===== src/rtl/rob_recovery_ctrl_pkg.sv =====
// Shared types for the ROB misprediction recovery sequencer.
// Imported by the recovery controller, its interface and the fetch side.
package rob_recovery_ctrl_pkg;

  localparam int ROB_ID_WIDTH = 6;
  localparam int PC_WIDTH     = 32;

  typedef enum logic [2:0] {
    IDLE,
    DRAIN,
    FLUSH,
    REDIRECT,
    RESUME
  } recov_state_t;

  typedef enum logic {
    CAUSE_BR,
    CAUSE_LD
  } recov_cause_t;

  typedef struct packed {
    logic                valid;
    logic [PC_WIDTH-1:0] pc;
  } redirect_t;

  function automatic int max_int(input int a, input int b);
    return (a > b) ? a : b;
  endfunction

endpackage


===== src/rtl/rob_recovery_ctrl_if.sv =====
// ROB head / drain / fetch redirect bundle for the recovery sequencer.
// slave is the controller side, master drives the head and handshakes.
interface rob_recovery_ctrl_if
  import rob_recovery_ctrl_pkg::*;
#(
  parameter int ADDR_WIDTH = 32,
  parameter int CNT_WIDTH  = 16
);

  logic                    head_valid;
  logic [ROB_ID_WIDTH-1:0] head_rob_id;
  logic                    head_reg_ready;
  logic                    head_br_mispred;
  logic                    head_ld_mispred;
  logic [ADDR_WIDTH-1:0]   head_pc;
  logic [ADDR_WIDTH-1:0]   head_npc;
  logic                    fu_idle;
  logic                    redirect_ready;
  logic                    dispatch_stall;
  logic                    flush;
  logic                    br_commit;
  logic [ROB_ID_WIDTH-1:0] commit_rob_id;
  logic                    redirect_valid;
  logic [ADDR_WIDTH-1:0]   redirect_pc;
  logic                    busy;
  logic [CNT_WIDTH-1:0]    mispred_cnt;

  modport slave (
    input  head_valid, head_rob_id, head_reg_ready,
    input  head_br_mispred, head_ld_mispred,
    input  head_pc, head_npc, fu_idle, redirect_ready,
    output dispatch_stall, flush, br_commit,
    output commit_rob_id, redirect_valid, redirect_pc,
    output busy, mispred_cnt
  );

  modport master (
    output head_valid, head_rob_id, head_reg_ready,
    output head_br_mispred, head_ld_mispred,
    output head_pc, head_npc, fu_idle, redirect_ready,
    input  dispatch_stall, flush, br_commit,
    input  commit_rob_id, redirect_valid, redirect_pc,
    input  busy, mispred_cnt
  );

endinterface


===== src/rtl/rob_recovery_ctrl_sat_counter.sv =====
// Saturating up-counter for performance events.
// Holds at all-ones once reached; clears on async reset.
module sat_counter #(
  parameter int WIDTH = 16
) (
  input  logic             clk,
  input  logic             rst_aL,
  input  logic             i_inc,
  output logic [WIDTH-1:0] o_cnt
);

  logic [WIDTH-1:0] r_cnt;

  // count events, stopping at the maximum value
  always_ff @(posedge clk or negedge rst_aL) begin
    if (!rst_aL) begin
      r_cnt <= '0;
    end else if (i_inc && (r_cnt != '1)) begin
      r_cnt <= r_cnt + WIDTH'(1);
    end
  end

  assign o_cnt = r_cnt;

endmodule


===== src/rtl/rob_recovery_ctrl.sv =====
// Misprediction recovery sequencer beside the ROB head.
// Stall, drain, flush, redirect fetch, then release dispatch.
module rob_recovery_ctrl
  import rob_recovery_ctrl_pkg::*;
#(
  parameter int ADDR_WIDTH    = 32,
  parameter int DRAIN_TIMEOUT = 15,
  parameter int RESUME_CYCLES = 2,
  parameter int CNT_WIDTH     = 16
) (
  input  logic                clk,
  input  logic                rst_aL,
  rob_recovery_ctrl_if.slave  bus
);

  localparam int TMAX = max_int(DRAIN_TIMEOUT, RESUME_CYCLES);
  localparam int TW   = $clog2(TMAX) + 1;
  localparam logic [TW-1:0] DRAIN_LAST = TW'(DRAIN_TIMEOUT - 1);
  localparam logic [TW-1:0] RES_LOAD   = TW'(RESUME_CYCLES);

  recov_state_t            r_state;
  recov_state_t            w_next;
  recov_cause_t            r_cause;
  logic [ADDR_WIDTH-1:0]   r_target;
  logic [ROB_ID_WIDTH-1:0] r_rob_id;
  logic [TW-1:0]           r_drain_cnt;
  logic [TW-1:0]           r_res_cnt;
  logic                    w_trigger;
  logic                    w_start;
  logic                    w_drain_done;
  logic                    w_accept;

  assign w_trigger = bus.head_valid & bus.head_reg_ready &
                     (bus.head_br_mispred | bus.head_ld_mispred);
  assign w_start   = (r_state == IDLE) & w_trigger;
  // DRAIN_LAST: the cycle counter saturates the stay at DRAIN_TIMEOUT cycles
  assign w_drain_done = bus.fu_idle | (r_drain_cnt == DRAIN_LAST);
  assign w_accept  = (r_state == REDIRECT) & bus.redirect_ready;

  // state register
  always_ff @(posedge clk or negedge rst_aL) begin
    if (!rst_aL) begin
      r_state <= IDLE;
    end else begin
      r_state <= w_next;
    end
  end

  // next state and per-state control outputs
  always_comb begin
    w_next             = r_state;
    bus.dispatch_stall = 1'b0;
    bus.flush          = 1'b0;
    bus.br_commit      = 1'b0;
    bus.redirect_valid = 1'b0;
    unique case (r_state)
      IDLE: begin
        if (w_trigger) w_next = DRAIN;
      end
      DRAIN: begin
        bus.dispatch_stall = 1'b1;
        if (w_drain_done) w_next = FLUSH;
      end
      FLUSH: begin
        bus.dispatch_stall = 1'b1;
        bus.flush          = 1'b1;
        bus.br_commit      = (r_cause == CAUSE_BR);
        w_next             = REDIRECT;
      end
      REDIRECT: begin
        bus.dispatch_stall = 1'b1;
        bus.redirect_valid = 1'b1;
        if (bus.redirect_ready) w_next = RESUME;
      end
      RESUME: begin
        bus.dispatch_stall = 1'b1;
        if (r_res_cnt == TW'(1)) w_next = IDLE;
      end
      default: w_next = IDLE;
    endcase
  end

  // capture cause, target and id on the trigger edge
  always_ff @(posedge clk or negedge rst_aL) begin
    if (!rst_aL) begin
      r_cause  <= CAUSE_BR;
      r_target <= '0;
      r_rob_id <= '0;
    end else if (w_start) begin
      r_cause  <= bus.head_ld_mispred ? CAUSE_LD : CAUSE_BR;
      r_target <= bus.head_ld_mispred ? bus.head_pc : bus.head_npc;
      r_rob_id <= bus.head_rob_id;
    end
  end

  // drain timer counts cycles spent in DRAIN
  always_ff @(posedge clk or negedge rst_aL) begin
    if (!rst_aL) begin
      r_drain_cnt <= '0;
    end else if (r_state == DRAIN && !w_drain_done) begin
      r_drain_cnt <= r_drain_cnt + TW'(1);
    end else begin
      r_drain_cnt <= '0;
    end
  end

  // resume timer loads on redirect accept, counts down in RESUME
  always_ff @(posedge clk or negedge rst_aL) begin
    if (!rst_aL) begin
      r_res_cnt <= '0;
    end else if (w_accept) begin
      r_res_cnt <= RES_LOAD;
    end else if (r_state == RESUME && r_res_cnt != '0) begin
      r_res_cnt <= r_res_cnt - TW'(1);
    end
  end

  assign bus.busy          = (r_state != IDLE);
  assign bus.commit_rob_id = r_rob_id;
  assign bus.redirect_pc   = r_target;

  sat_counter #(
    .WIDTH (CNT_WIDTH)
  ) u_mispred_cnt (
    .clk    (clk),
    .rst_aL (rst_aL),
    .i_inc  (w_start),
    .o_cnt  (bus.mispred_cnt)
  );

endmodule


===== src/flat_wrapper.sv =====
// flat-port wrapper written by rule: the top's interface ports become plain ports
module rob_recovery_ctrl_flat import rob_recovery_ctrl_pkg::*;
#(
  parameter int ADDR_WIDTH    = 32,
  parameter int DRAIN_TIMEOUT = 15,
  parameter int RESUME_CYCLES = 2,
  parameter int CNT_WIDTH     = 16
)
  (clk, rst_aL, bus_head_valid, bus_head_rob_id, bus_head_reg_ready, bus_head_br_mispred, bus_head_ld_mispred, bus_head_pc, bus_head_npc, bus_fu_idle, bus_redirect_ready, bus_dispatch_stall, bus_flush, bus_br_commit, bus_commit_rob_id, bus_redirect_valid, bus_redirect_pc, bus_busy, bus_mispred_cnt);
  rob_recovery_ctrl_if #(.ADDR_WIDTH(ADDR_WIDTH), .CNT_WIDTH(CNT_WIDTH)) bus_i ();
  input  logic clk;
  input  logic rst_aL;
  input wire logic [$bits(bus_i.head_valid)-1:0] bus_head_valid;
  input wire logic [$bits(bus_i.head_rob_id)-1:0] bus_head_rob_id;
  input wire logic [$bits(bus_i.head_reg_ready)-1:0] bus_head_reg_ready;
  input wire logic [$bits(bus_i.head_br_mispred)-1:0] bus_head_br_mispred;
  input wire logic [$bits(bus_i.head_ld_mispred)-1:0] bus_head_ld_mispred;
  input wire logic [$bits(bus_i.head_pc)-1:0] bus_head_pc;
  input wire logic [$bits(bus_i.head_npc)-1:0] bus_head_npc;
  input wire logic [$bits(bus_i.fu_idle)-1:0] bus_fu_idle;
  input wire logic [$bits(bus_i.redirect_ready)-1:0] bus_redirect_ready;
  output wire logic [$bits(bus_i.dispatch_stall)-1:0] bus_dispatch_stall;
  output wire logic [$bits(bus_i.flush)-1:0] bus_flush;
  output wire logic [$bits(bus_i.br_commit)-1:0] bus_br_commit;
  output wire logic [$bits(bus_i.commit_rob_id)-1:0] bus_commit_rob_id;
  output wire logic [$bits(bus_i.redirect_valid)-1:0] bus_redirect_valid;
  output wire logic [$bits(bus_i.redirect_pc)-1:0] bus_redirect_pc;
  output wire logic [$bits(bus_i.busy)-1:0] bus_busy;
  output wire logic [$bits(bus_i.mispred_cnt)-1:0] bus_mispred_cnt;
  assign bus_i.head_valid = bus_head_valid;
  assign bus_i.head_rob_id = bus_head_rob_id;
  assign bus_i.head_reg_ready = bus_head_reg_ready;
  assign bus_i.head_br_mispred = bus_head_br_mispred;
  assign bus_i.head_ld_mispred = bus_head_ld_mispred;
  assign bus_i.head_pc = bus_head_pc;
  assign bus_i.head_npc = bus_head_npc;
  assign bus_i.fu_idle = bus_fu_idle;
  assign bus_i.redirect_ready = bus_redirect_ready;
  assign bus_dispatch_stall = bus_i.dispatch_stall;
  assign bus_flush = bus_i.flush;
  assign bus_br_commit = bus_i.br_commit;
  assign bus_commit_rob_id = bus_i.commit_rob_id;
  assign bus_redirect_valid = bus_i.redirect_valid;
  assign bus_redirect_pc = bus_i.redirect_pc;
  assign bus_busy = bus_i.busy;
  assign bus_mispred_cnt = bus_i.mispred_cnt;
  rob_recovery_ctrl #(.ADDR_WIDTH(ADDR_WIDTH), .DRAIN_TIMEOUT(DRAIN_TIMEOUT), .RESUME_CYCLES(RESUME_CYCLES), .CNT_WIDTH(CNT_WIDTH)) u_core (.clk(clk), .rst_aL(rst_aL), .bus(bus_i));
endmodule

===== config.mk =====
export PLATFORM = asap7
export DESIGN_NAME = rob_recovery_ctrl_flat
export DESIGN_NICKNAME = d
export VERILOG_FILES = /design/src/rtl/rob_recovery_ctrl_pkg.sv /design/src/rtl/rob_recovery_ctrl_if.sv /design/src/rtl/rob_recovery_ctrl_sat_counter.sv /design/src/rtl/rob_recovery_ctrl.sv /design/src/flat_wrapper.sv
export SDC_FILE = /design/constraint.sdc
export NUM_CORES = 1
export LEC_CHECK = 0
export BUFFER_PORTS_ARGS = -buffer_cell BUFx2_ASAP7_75t_R
export CORE_ASPECT_RATIO = 2
export CORE_MARGIN = 1
export CORE_UTILIZATION = 56
export CORNER = TC
export CTS_BUF_LIST = BUFx16f_ASAP7_75t_R
export CTS_CLUSTER_SIZE = 20
export DETAILED_ROUTE_END_ITERATION = 16
export PLACE_DENSITY = 0.86
export SLEW_MARGIN = 20
export SYNTH_ARGS = -nofsm -noshare
export SYNTH_HDL_FRONTEND = slang
export SYNTH_HIERARCHICAL = 1
export SYNTH_MINIMUM_KEEP_SIZE = 0
export SYNTH_SLANG_ARGS = --single-unit

===== constraint.sdc =====
# times in ps, capacitances in fF
create_clock -name clk -period 815 [get_ports clk]
set_input_delay 40.75 -clock clk [delete_from_list [all_inputs] [get_ports clk]]
set_output_delay 40.75 -clock clk [all_outputs]
set_load 10 [all_outputs]

# --- Word level (Yosys, flattened, before mapping) ---
# Index checks and enable logic that the tools add are counted.
classes:
  addsub: 3
  eq_ne: 11
  n_mux: 14
  n_bitwise: 7
  reduce_logical: 10
ops:
  columns: ["cell", "count"]
  rows:
  - ["two-way mux 32 bit", 1]
  - ["adder 16 x 1 -> 16 bit (second input constant)", 1]
  - ["!= test 16 bit (second input constant)", 1]
  - ["two-way mux 5 bit", 3]
  - ["one-hot mux 3 bit (5 select lines)", 1]
  - ["two-way mux 3 bit", 4]
  - ["== test 3 x 2 -> 1 bit (second input constant)", 2]
  - ["!= test 2 x 1 -> 1 bit (second input constant)", 3]
  - ["adder 5 x 1 -> 5 bit (second input constant)", 1]
  - ["== test 5 x 1 -> 1 bit (second input constant)", 1]
  - ["== test 5 x 4 -> 1 bit (second input constant)", 1]
  - ["two-way mux 1 bit", 5]
  - ["nonzero test 5 bit", 1]
  - ["subtractor 5 x 1 -> 5 bit (second input constant)", 1]
  - ["bitwise AND 1 bit", 4]
  - ["AND reduction 4 bit", 1]
  - ["OR reduction 4 bit", 1]
  - ["== test 3 x 1 -> 1 bit (second input constant)", 1]
  - ["== test 3 bit (second input constant)", 1]
  - ["logical AND 1 bit", 3]
  - ["logical NOT 3 bit", 1]
  - ["nonzero test 3 bit", 1]
  - ["!= test 2 bit (second input constant)", 1]
  - ["OR 1 bit", 2]
  - ["other kinds (3)", 3]
totals:
  ff_bits: 68
  inputBits: 78
  output_inout_bits: 59
  wordCells: 52

# --- Longest topological paths before layout ---
# Gate-level depths: netlist of run 1.
logic_depth:
  ltp_word: 5
  depth_mapped: 10
  mapped_depth_nobuf: 7

# --- Modules after synthesis ---
# The synthesis of run 1 kept the hierarchy.
modules_own_cells:
  columns: ["module", "n_inst", "cells_each", "area_each_um2", "seq_area_each_um2"]
  rows:
  - ["rob_recovery_ctrl", 1, 311, 41.845, 19.712]
  - ["sat_counter", 1, 79, 12.101, 6.065]

# --- Worst setup path after synthesis of run 1 ---
# No wires, ideal clock.
synth_path:
  path_kind: "register -> register"
  from: "register u_core.r_state[0]"
  to: "register u_core.u_mispred_cnt.r_cnt[5], in the netlist u_core/u_mispred_cnt/o_cnt[5]"
  setup_time_ps: 19.7
  t_arrival_ps: 312.3
  t_required_ps: 795.3
  path_slack_ps: 483.0
  stages_incl_launch_ff: 9
  path_buffers: 1
  synth_period_minus_slack_ps: 332.0
  cell_sequence: "DFFASRHQNx1 AND3x2 NAND2x2 INVx3 BUFx12f INVx1 OR4x1 OR4x1 XNOR2x2"
synth_via:
  elab_chain_len: 3
synth_lines:
  columns: ["element", "line", "rtl"]
  rows:
  - ["start, declared", "rob_recovery_ctrl.sv:21", "recov_state_t r_state;"]
  - ["start signal, assigned", "rob_recovery_ctrl.sv:45", "r_state <= w_next;"]
  - ["logical NOT 3 bit", "rob_recovery_ctrl.sv:35", "assign w_start = (r_state == IDLE) & w_trigger;"]
  - ["bitwise AND 1 bit", "rob_recovery_ctrl.sv:35", null]
  - ["named net u_core.w_start", "rob_recovery_ctrl.sv:29", "logic w_start;"]
  - ["logical AND 1 bit", "rob_recovery_ctrl_sat_counter.sv:18", "end else if (i_inc && (r_cnt != '1)) begin"]
  - ["end signal, assigned", "rob_recovery_ctrl_sat_counter.sv:19", "r_cnt <= r_cnt + WIDTH'(1);"]
  - ["end, declared", "rob_recovery_ctrl_sat_counter.sv:12", "logic [WIDTH-1:0] r_cnt;"]
# The timed path passes the listed nets, and every way through them passes these cells.
# A chain may end at the register's enable or synchronous reset.

# --- Worst setup path in the final report of run 1 ---
layout_path:
  from: "input bus_head_ld_mispred"
  to: "register u_core.u_mispred_cnt.r_cnt[5], in the netlist u_core/u_mispred_cnt/o_cnt[5]"
layout_via:
  elab_chain_len: 4
layout_lines:
  columns: ["element", "line", "rtl"]
  rows:
  - ["start, declared", "flat_wrapper.sv:17", "input wire logic [$bits(bus_i.head_ld_mispred)-1:0] bus_head_ld_mispred;"]
  - ["OR 1 bit", "rob_recovery_ctrl.sv:34", "(bus.head_br_mispred | bus.head_ld_mispred);"]
  - ["bitwise AND 1 bit", "rob_recovery_ctrl.sv:33", "assign w_trigger = bus.head_valid & bus.head_reg_ready &"]
  - ["bitwise AND 1 bit", "rob_recovery_ctrl.sv:35", null]
  - ["logical AND 1 bit", "rob_recovery_ctrl_sat_counter.sv:18", null]
# Every way passes these cells.

==> metrics.txt, run 1 <==
via/cell ratio=between 5 and 6; register area=around 26 um2; setup TNS=0 ps; multi-input logic area=roughly 22 um2; Hold Crit Depth=3; Post-DP Area=between 60 and 70 um2; post-layout util=0.752; most frequent cells in the layout=136 x BUFx2, 95 x INVx1, 68 x DFFASRHQNx1, 68 x TIEHIx1, 38 x NAND2x1; CTS clock-pin slew for the worst setup and hold paths=between 10 and 15 ps; Internal=0.293 mW; DRC=0; Mapped Avg Cell Area=between 0.1 and 0.15 um2; fin cells=between 600 and 700; crit-path cells=BUFx2, BUFx3, OA211x2, NAND2x2, INVx3, INVx1, OR4x1, OR4x1, XNOR2x2; PortBufs=136; Clock Latency Late Sink=47 ps; DP Worst Slack=roughly 260 ps; WP data arrival=530 ps; leakage power=around 52 nW; commonest non-fill, non-tap cell in the layout=BUFx2; Unique masters post-synth=32; period utilisation layout=0.618; Setup violations, final=0; post-synthesis compound-gate area fraction=0.199; post-synthesis adder-cell area fraction=0; fmax=between 1500 and 2000 MHz; Simple-Gate Fraction of Synth Area=0.172; Clock Skew=between 3 and 4 ps; clk sinks=68; logic gate share of total power=0.474; Iteration-0 DRC Markers=between 60 and 70; main combinational cell family by area after synthesis=compound AO/OA/AOI/OAI gates; hold slack=~26 ps; fin area=around 70 um2; final net count=between 600 and 700; CP delay by family, top=buffers and inverters; Die Ht=15.9 um; MaxCap Viol Count=0; post-synth top area share=0.478; crit end category=flip-flop; CTS Hold Buffers Added=0; synth top area cells=DFFASRHQNx1 48%, INVx1 7.7%, AOI21x1 7.6%; die width=8.94 um; initial core utilization=0.567; Final ANT Viol Nets=0; Total GRT Usage=0.108; Num CTS Buffers=9; Worst Tran Pin Value=around 210 ps; fraction of registers with async set/reset=1.00; CP max stage delay=just over 80 ps; Reg power frac=0.303; R2R cell count=7; Synth Cell Area=53.9 um2; outcome=finished clean; DRT M2 WL=about 320 um; CTS tree=done; Seq/Total Area, Yosys=0.478; top cell type by total area after synthesis=DFFASRHQNx1; WP buf/inv=4; critical path required time=841 ps; # rows=between 50 and 60; Synth warnings=34; Crit path depth=9; slack of the critical path=311 ps; DR pass1 iterations=3; RSZ-0062 raised after global routing=no; Final Max Tran Viols=0; clock power share=0.223; vias in the first global route=roughly 4300; Cell Count Post-Placement=approximately 680; critical path type=in2reg; worst rel slew slack=0.331; top_reg_cell synth=DFFASRHQNx1; Sw Ratio=0.472; routability cong.=about 0.55; Final Hold Vio Count=0; Area Overhead vs Synth=32.6%; Post-Route WL=between 1000 and 1500 um; largest net degree at the start of global routing=69; H-tree Lvls=3; CTS root buffer=BUFx16f; post-CTS sizing=0; clk buf depth=2; Total Power=approximately 0.56 mW; Boundary Pins=around 140; Worst VDD drop=roughly 0.0021 V; dpl hpwl=918 um; share of post-route cells with drive strength above 1=0.366; via count=between 4000 and 5000; minimum clock period=slightly above 500 ps; XOR/XNOR Fraction of Synth Area=0.0368; CP max stage cell=BUFx3; core area=roughly 95 um2; Hold WC Path Type=in2reg; Post-CTS Repair Setup Buffers=0; crit path launch type=input pin; grt total ovfl=0; first-pass GRT wire length=between 1500 and 2000 um; M4 Routed Length=roughly 120 um; CP most frequent cell=OR4x1; Sw Pwr=~0.26 mW; wire per inst=between 1.5 and 2 um; die area=about 140 um2; worst-path fanout max=between 60 and 70; Mapped Cells=slightly below 400; #FFs+latches synth=68; WL M3=668 um; fill count=521; pwr dens=between 7000 and 8000 nW/um2; ANT cells=0
-- path summary, 6_finish.rpt --
path | startpoint | end | slack, ps
worst max-delay path | bus_head_ld_mispred | u_core/u_mispred_cnt/o_cnt[5] | 311
worst min-delay path | bus_head_rob_id[1] | u_core/bus.commit_rob_id[1] | 26
worst max register to register | u_core/r_state[2] | u_core/u_mispred_cnt/o_cnt[10] | 329
worst min register to register | u_core/bus.redirect_pc[10] | u_core/bus.redirect_pc[10] | 57
max in group asynchronous | rst_aL | u_core/bus.commit_rob_id[3] | 720
min in group asynchronous | rst_aL | u_core/bus.redirect_pc[14] | 39
-- power groups by stage --
| stage | Sequential (mW) | Combinational (mW) | Clock [mW] |
|---|---|---|---|
| 2_1_floorplan | 0.164 | 0.212 | 0 |
| 3_3_place_gp | 0.168 | 0.261 | 0 |
| 3_5_place_dp | 0.169 | 0.264 | 0 |
| 4_1_cts | 0.168 | 0.265 | 0.124 |
| 5_1_grt | 0.171 | 0.271 | 0.128 |
| 6_report | 0.168 | 0.263 | 0.124 |
-- cells in the mapped netlist, types with 2 or more instances --
cell and count:
BUFx3 3, INVx1 95, OA211x2 34, OR3x1 10, BUFx2 9, OR2x2 3, AOI21x1 35, XNOR2x1 4
XNOR2x2 6, BUFx6f 4, TIEHIx1 2, AND4x1 5, AND2x2 6, OAI21x1 4, OR4x1 11, NAND2x1 38
AO21x1 11, DFFASRHQNx1 68, NOR2x1 8, NOR3x1 3, OA21x2 7, AND3x1 13, XOR2x2 2
-- metal layers --
layer / vias to the layer above / track usage / share of wire
M2: 2191 / 0.181 / 0.27
M7: - / 0 / 0
M1: 1573 / - / -
M4: 81 / 0.0385 / 0.10
M6: 0 / 0 / 0
M3: 269 / 0.254 / 0.57
M5: 0 / 0.0481 / 0.064
-- area by class of cell --
class	instances	share of cell area
flip-flops and latches	68	0.360
multi-input cells	206	0.308
repair buffers	138	0.141
inverters	97	0.0599
well taps	102	0.0416
tie cells	68	0.0416
clock buffers	9	0.0404
clock inverters	7	0.00713
-- tightest hold or removal path, cell delays in order --
cell and delay [ps]:
BUFx2 15, AND3x1 13, AO21x1 18
-- sequential cells by signal, summed over array words and instances, names as in the netlist --
signal                      cells
u_core/bus.commit_rob_id        6
u_core/bus.redirect_pc         32
u_core/r_cause                  1
u_core/r_drain_cnt              5
u_core/r_res_cnt                5
u_core/r_state                  3
u_core/u_mispred_cnt/o_cnt     16
-- logic make-up (layout without fill, tap and decap cells) --
| kind of cell | count (synthesis) | after routing |
|---|---|---|
| simple gates | 100 | 100 |
| flops | 68 | 68 |
| buf+inv | 114 | 251 |
| other cells | 2 | 68 |
| compound gates | 94 | 94 |
| xor+xnor | 12 | 12 |
No activity file was read; power rests on OpenSTA's default activity.
==> run 2: changes to the inputs <==
CORE_UTILIZATION = 52   (was 56)
PLACE_DENSITY = 0.81   (was 0.86)
clock period = 490 ps   (was 815 ps; I/O delays follow)
==> metrics.txt, run 2 (same netlist as run 1, synthesis figures left out) <==
grt total ovfl=0 (unchanged); Worst VDD drop=0.00406 V (+91%); routability cong.=0.550 (+0.22%); CP most frequent cell=OR4x1; Area Overhead vs Synth=33.2%; critical path type=reg2reg; clk buf depth=2 (unchanged); Post-DP Area=68.3 um2 (+0.30%); largest net degree at the start of global routing=66 (-4.3%); dpl hpwl=785 um (-15%); final net count=667 (+0.15%); H-tree Lvls=3 (unchanged); leakage power=52.4 nW (+0.75%); setup TNS=0 ps (unchanged); crit end category=flip-flop; wire per inst=1.43 um (-16%); Internal=0.490 mW (+67%); core area=102 um2 (+7.2%); die width=9.20 um (+2.9%); period utilisation layout=0.792; Final Hold Vio Count=0 (unchanged); Post-CTS Repair Setup Buffers=0 (unchanged); Clock Skew=5.83 ps (+1.85 ps); Post-Route WL=999 um (-15%); Sw Pwr=0.434 mW (+66%); crit path launch type=flip-flop; clock power share=0.229 (+0.006); via/cell ratio=5.74 (-3.0%); DR pass1 iterations=4 (+1); via count=4019 (-2.3%); # rows=53 (+3.9%); Hold WC Path Type=in2reg; initial core utilization=0.529 (-0.0379); Worst Tran Pin Value=237 ps (+23.2 ps); CTS tree=done; first-pass GRT wire length=1670 um (-13%); post-CTS sizing=0 (unchanged); CP delay by family, top=simple AND/OR/NAND/NOR gates; Num CTS Buffers=9 (unchanged); fill count=579 (+11%); fmax=2580 MHz; pwr dens=12900 nW/um2 (+66%); Total GRT Usage=0.0855 (-0.0223); Reg power frac=0.301 (-0.002); Sw Ratio=0.470 (-0.00212); Setup violations, final=0 (unchanged); Die Ht=16.4 um (+3.3%); clk sinks=68 (unchanged); die area=151 um2 (+6.3%); CTS root buffer=BUFx16f; minimum clock period=388 ps; share of post-route cells with drive strength above 1=0.367 (+0.00107); RSZ-0062 raised after global routing=no; CTS clock-pin slew for the worst setup and hold paths=11 ps (about the same); CP max stage delay=92 ps (+10 ps); vias in the first global route=3861 (-9.3%); Boundary Pins=137 (unchanged); crit-path cells=AND3x2, NAND2x2, INVx3, INVx1, OR4x1, OR4x1, XNOR2x2; MaxCap Viol Count=0 (unchanged); Final Max Tran Viols=0 (unchanged); hold slack=10.8 ps (-15.4 ps); WP buf/inv=2 (-2); CP max stage cell=DFFASRHQNx1; Iteration-0 DRC Markers=49 (-20%); CTS Hold Buffers Added=0 (unchanged); PortBufs=136 (unchanged); Largest register FFs=32 (unchanged); WP data arrival=419 ps (-111 ps); outcome=finished clean; most frequent cells in the layout=136 x BUFx2, 95 x INVx1, 68 x DFFASRHQNx1, 68 x TIEHIx1, 38 x NAND2x1; critical path required time=521 ps (-320 ps); logic gate share of total power=0.470 (-0.004); commonest non-fill, non-tap cell in the layout=BUFx2; Clock Latency Late Sink=48 ps (about the same); worst rel slew slack=0.258 (-0.0724); fin area=71.9 um2 (+0.45%); DRC=0 (unchanged); ANT cells=0 (unchanged); Final ANT Viol Nets=0 (unchanged); worst-path fanout max=37 (-44%)
-- run 2: final cells by class --
class                           instances  area [um2]  share of cell area
Clock buffer                            9        2.89              0.0402
Clock inverter                          7       0.627             0.00873
Inverter                               97        4.29              0.0597
Multi-Input combinational cell        206        22.0               0.307
Sequential cell                        68        25.8               0.359
Tap cell                              106        3.09              0.0430
Tie cell                               68        2.97              0.0414
Timing Repair Buffer                  139        10.2               0.142
-- run 2: stage by stage --
| step | util | worst slack, ps | instances | total power [mW] |
|---|---|---|---|---|
| finish | 0.704 | 102 | 700 | 0.924 |
| global route | 0.704 | 101 | 700 | 0.951 |
| CTS | 0.704 | 116 | 700 | 0.929 |
| detailed placement | 0.670 | 116 | 684 | 0.717 |
| global placement | 0.670 | 120 | 684 | 0.713 |
| floorplan | - | 158 | 456 | 0.625 |
-- run 2: final timing paths --
path                                             from  depth (start not counted)                       endpoint  slack [ps]
min                                bus_head_rob_id[0]                          3    u_core/bus.commit_rob_id[0]          11
min in group asynchronous                      rst_aL                          1     u_core/bus.redirect_pc[14]          15
max                                 u_core/r_state[2]                          7  u_core/u_mispred_cnt/o_cnt[5]         102
max reg2reg                         u_core/r_state[2]                          7  u_core/u_mispred_cnt/o_cnt[5]         102
max in group asynchronous                      rst_aL                          2     u_core/bus.redirect_pc[12]         346
min reg2reg                u_core/bus.redirect_pc[17]                          1     u_core/bus.redirect_pc[17]          57
-- run 2: worst min-delay path, cell delays in order --
cell and delay (ps):
BUFx2 15, AND3x1 14, AO21x1 17
-- run 2: layer usage --
| metal | part of all wire | vias up | global-route usage | routed length [um] |
|---|---|---|---|---|
| M6 | 0 | 0 | 0 | 0 |
| M2 | 0.38 | 2116 | 0.189 | 376 |
| M5 | 0.054 | 0 | 0.0386 | 54 |
| M1 | - | 1575 | - | - |
| M4 | 0.11 | 60 | 0.0390 | 109 |
| M7 | 0 | - | 0 | 0 |
| M3 | 0.46 | 268 | 0.158 | 458 |
-- run 2: power groups by stage --
stage / sequential, mW / clock, mW / combinational [mW]
after floorplan: 0.273 / 0 / 0.352
after global placement: 0.279 / 0 / 0.434
after detailed placement: 0.280 / 0 / 0.436
after CTS: 0.278 / 0.214 / 0.437
after global routing: 0.282 / 0.220 / 0.449
final: 0.278 / 0.212 / 0.434
==> run 3: changes to the inputs <==
CORE_UTILIZATION = 47   (was 52)
PLACE_DENSITY = 0.77   (was 0.81)
clock period = 315 ps   (was 490 ps; I/O delays follow)
==> metrics.txt, run 3 (same netlist as run 1, synthesis figures left out) <==
outcome=finished, violations left; failing checks=negative hold slack; MaxCap Viol Count=0 (unchanged); Largest register FFs=32 (unchanged); leakage power=53.2 nW (+1.4%); initial core utilization=0.484 (-0.0449); Final ANT Viol Nets=0 (unchanged); Post-CTS Repair Setup Buffers=0 (unchanged); routability cong.=0.577 (+5.0%); fill count=645 (+11%); CTS root buffer=BUFx16f; Hold WC Path Type=in2async; first-pass GRT wire length=1820 um (+8.6%); Worst Tran Pin Value=188 ps (-49.2 ps); fmax=3570 MHz (+39%); WP buf/inv=2 (unchanged); DR pass1 iterations=4 (unchanged); period utilisation layout=0.889 (+0.0974); Reg power frac=0.296 (-0.005); CP max stage delay=60 ps (-31 ps); Sw Pwr=0.672 mW (+55%); Worst VDD drop=0.00541 V (+33%); worst-path fanout max=8 (-78%); Post-DP Area=69.1 um2 (+1.0%); clk buf depth=2 (unchanged); Final Max Tran Viols=0 (unchanged); Boundary Pins=137 (unchanged); R2R cell count=7 (unchanged); crit path from=u_core/r_state[2]; die area=164 um2 (+8.8%); die width=9.58 um (+4.1%); core area=111 um2 (+9.3%); via count=4025 (+0.15%); commonest non-fill, non-tap cell in the layout=BUFx2; worst rel slew slack=0.412 (+0.154); dpl hpwl=879 um (+12%); Num CTS Buffers=9 (unchanged); Reg2Reg Launch Point=u_core/r_state[2]; H-tree Lvls=3 (unchanged); pwr dens=19800 nW/um2 (+54%); Critical path destination=u_core/u_mispred_cnt/o_cnt[10]; RSZ-0062 raised after global routing=no; wire per inst=1.54 um (+7.6%); Post-Route WL=1090 um (+9.3%); Sw Ratio=0.467 (-0.00277); share of post-route cells with drive strength above 1=0.373 (+0.00571); hold slack=-4.09 ps (-14.9 ps); CP delay by family, top=simple AND/OR/NAND/NOR gates; Die Ht=17.2 um (+4.5%); vias in the first global route=4116 (+6.6%); grt total ovfl=0 (unchanged); WP data arrival=306 ps (-113 ps); # rows=55 (+3.8%); CP max stage cell=DFFASRHQNx1; crit path launch type=flip-flop; DRC=0 (unchanged); crit end category=flip-flop; fin area=72.5 um2 (+0.93%); ANT cells=0 (unchanged); largest net degree at the start of global routing=66 (unchanged); final net count=674 (+1.0%); Iteration-0 DRC Markers=74 (+51%); Crit path depth=7 (unchanged); critical path required time=341 ps (-180 ps); Internal=0.767 mW (+56%); Total GRT Usage=0.0854 (about the same); RR Endpoint=u_core/u_mispred_cnt/o_cnt[10]; Clock Skew=4.86 ps (-0.965 ps); CTS clock-pin slew for the worst setup and hold paths=10 ps (about the same); clk sinks=68 (unchanged); most frequent cells in the layout=138 x BUFx2, 96 x INVx1, 68 x DFFASRHQNx1, 68 x TIEHIx1, 38 x NAND2x1; CTS Hold Buffers Added=0 (unchanged); global routing usage on M3=0.181 (+0.0228); critical path type=reg2reg; M2 usage=0.156 (-0.0331); clock power share=0.219 (-0.010); crit-path cells=AND3x4, NAND2x2, INVx3, INVx1, OR3x1, OR4x1, XNOR2x1; Clock Latency Late Sink=48 ps (about the same); logic gate share of total power=0.485 (+0.015); minimum clock period=280 ps (-108 ps); M4 Usage GRT=0.0439 (+0.00488); reg2reg setup slack=35 ps (-67 ps); CTS tree=done; via/cell ratio=5.66 (-1.4%); Most Crowded Layer GR=M3; PortBufs=136 (unchanged); Setup violations, final=0 (unchanged); Area Overhead vs Synth=34.4%; setup TNS=0 ps (unchanged); post-CTS sizing=0 (unchanged); Final Hold Vio Count=3 (+3)
==> run 3: cell count changes in the layout (fill, tap and decap cells not counted) <==
cell / previous run / this run
BUFx3: 3 / 7
INVx6: 2 / 0
BUFx6f: 0 / 1
AND3x4: 0 / 1
INVx1: 95 / 96
INVx2: 2 / 5
AND3x2: 1 / 0
BUFx2: 136 / 138
INVx5: 1 / 0
INVx3: 3 / 2
==> run 3: routing by layer <==
| layer | routed length, um | vias to the layer above |
|---|---|---|
| M1 | - | 1588 |
| M7 | 0 | - |
| M4 | 124 | 68 |
| M3 | 568 | 256 |
| M5 | 61 | 0 |
| M2 | 338 | 2113 |
| M6 | 0 | 0 |
==> run 3: power groups by stage <==
stage	clock [mW]	combinational, mW	sequential, mW
floorplan	0	0.549	0.426
global placement	0	0.696	0.428
detailed placement	0	0.701	0.430
CTS	0.317	0.702	0.427
global route	0.326	0.721	0.432
finish	0.314	0.698	0.426
==> run 3: stage by stage <==
step / hold WS [ps] / std cells / util / worst slack (ps) / total power [mW]
final: -4.09 / 711 / 0.651 / 34.9 / 1.44
after global routing: 0.0349 / 711 / 0.651 / 26.6 / 1.48
after CTS: 1.09 / 709 / 0.649 / 35.8 / 1.45
after detailed placement: 51.4 / 693 / 0.619 / 35.0 / 1.13
after global placement: 51.9 / 693 / 0.619 / 39.4 / 1.12
after floorplan: -5.41 / 456 / - / 0.106 / 0.975
==> run 3: how the worst min path moves through the flow <==
stage                  startpoint                             end  slack [ps]  cells past startpoint
6_report                   rst_aL  u_core/u_mispred_cnt/o_cnt[14]          -4                      1
3_3_place_gp               rst_aL   u_core/u_mispred_cnt/o_cnt[6]          52                      1
2_1_floorplan              rst_aL     u_core/bus.commit_rob_id[0]          -5                      0
3_5_place_dp   bus_head_rob_id[5]     u_core/bus.commit_rob_id[5]          51                      3
5_1_grt                    rst_aL   u_core/u_mispred_cnt/o_cnt[6]        0.03                      1
4_1_cts        bus_head_rob_id[3]     u_core/bus.commit_rob_id[3]           1                      3
==> run 3: area by class of cell <==
class,instances,area (um2),share of cell area
flip-flops and latches,68,25.8,0.355
well taps,110,3.21,0.0442
multi-input cells,206,22.1,0.305
tie cells,68,2.97,0.0410
repair buffers,146,10.8,0.149
clock buffers,9,2.89,0.0398
inverters,97,4.29,0.0591
clock inverters,7,0.437,0.00603
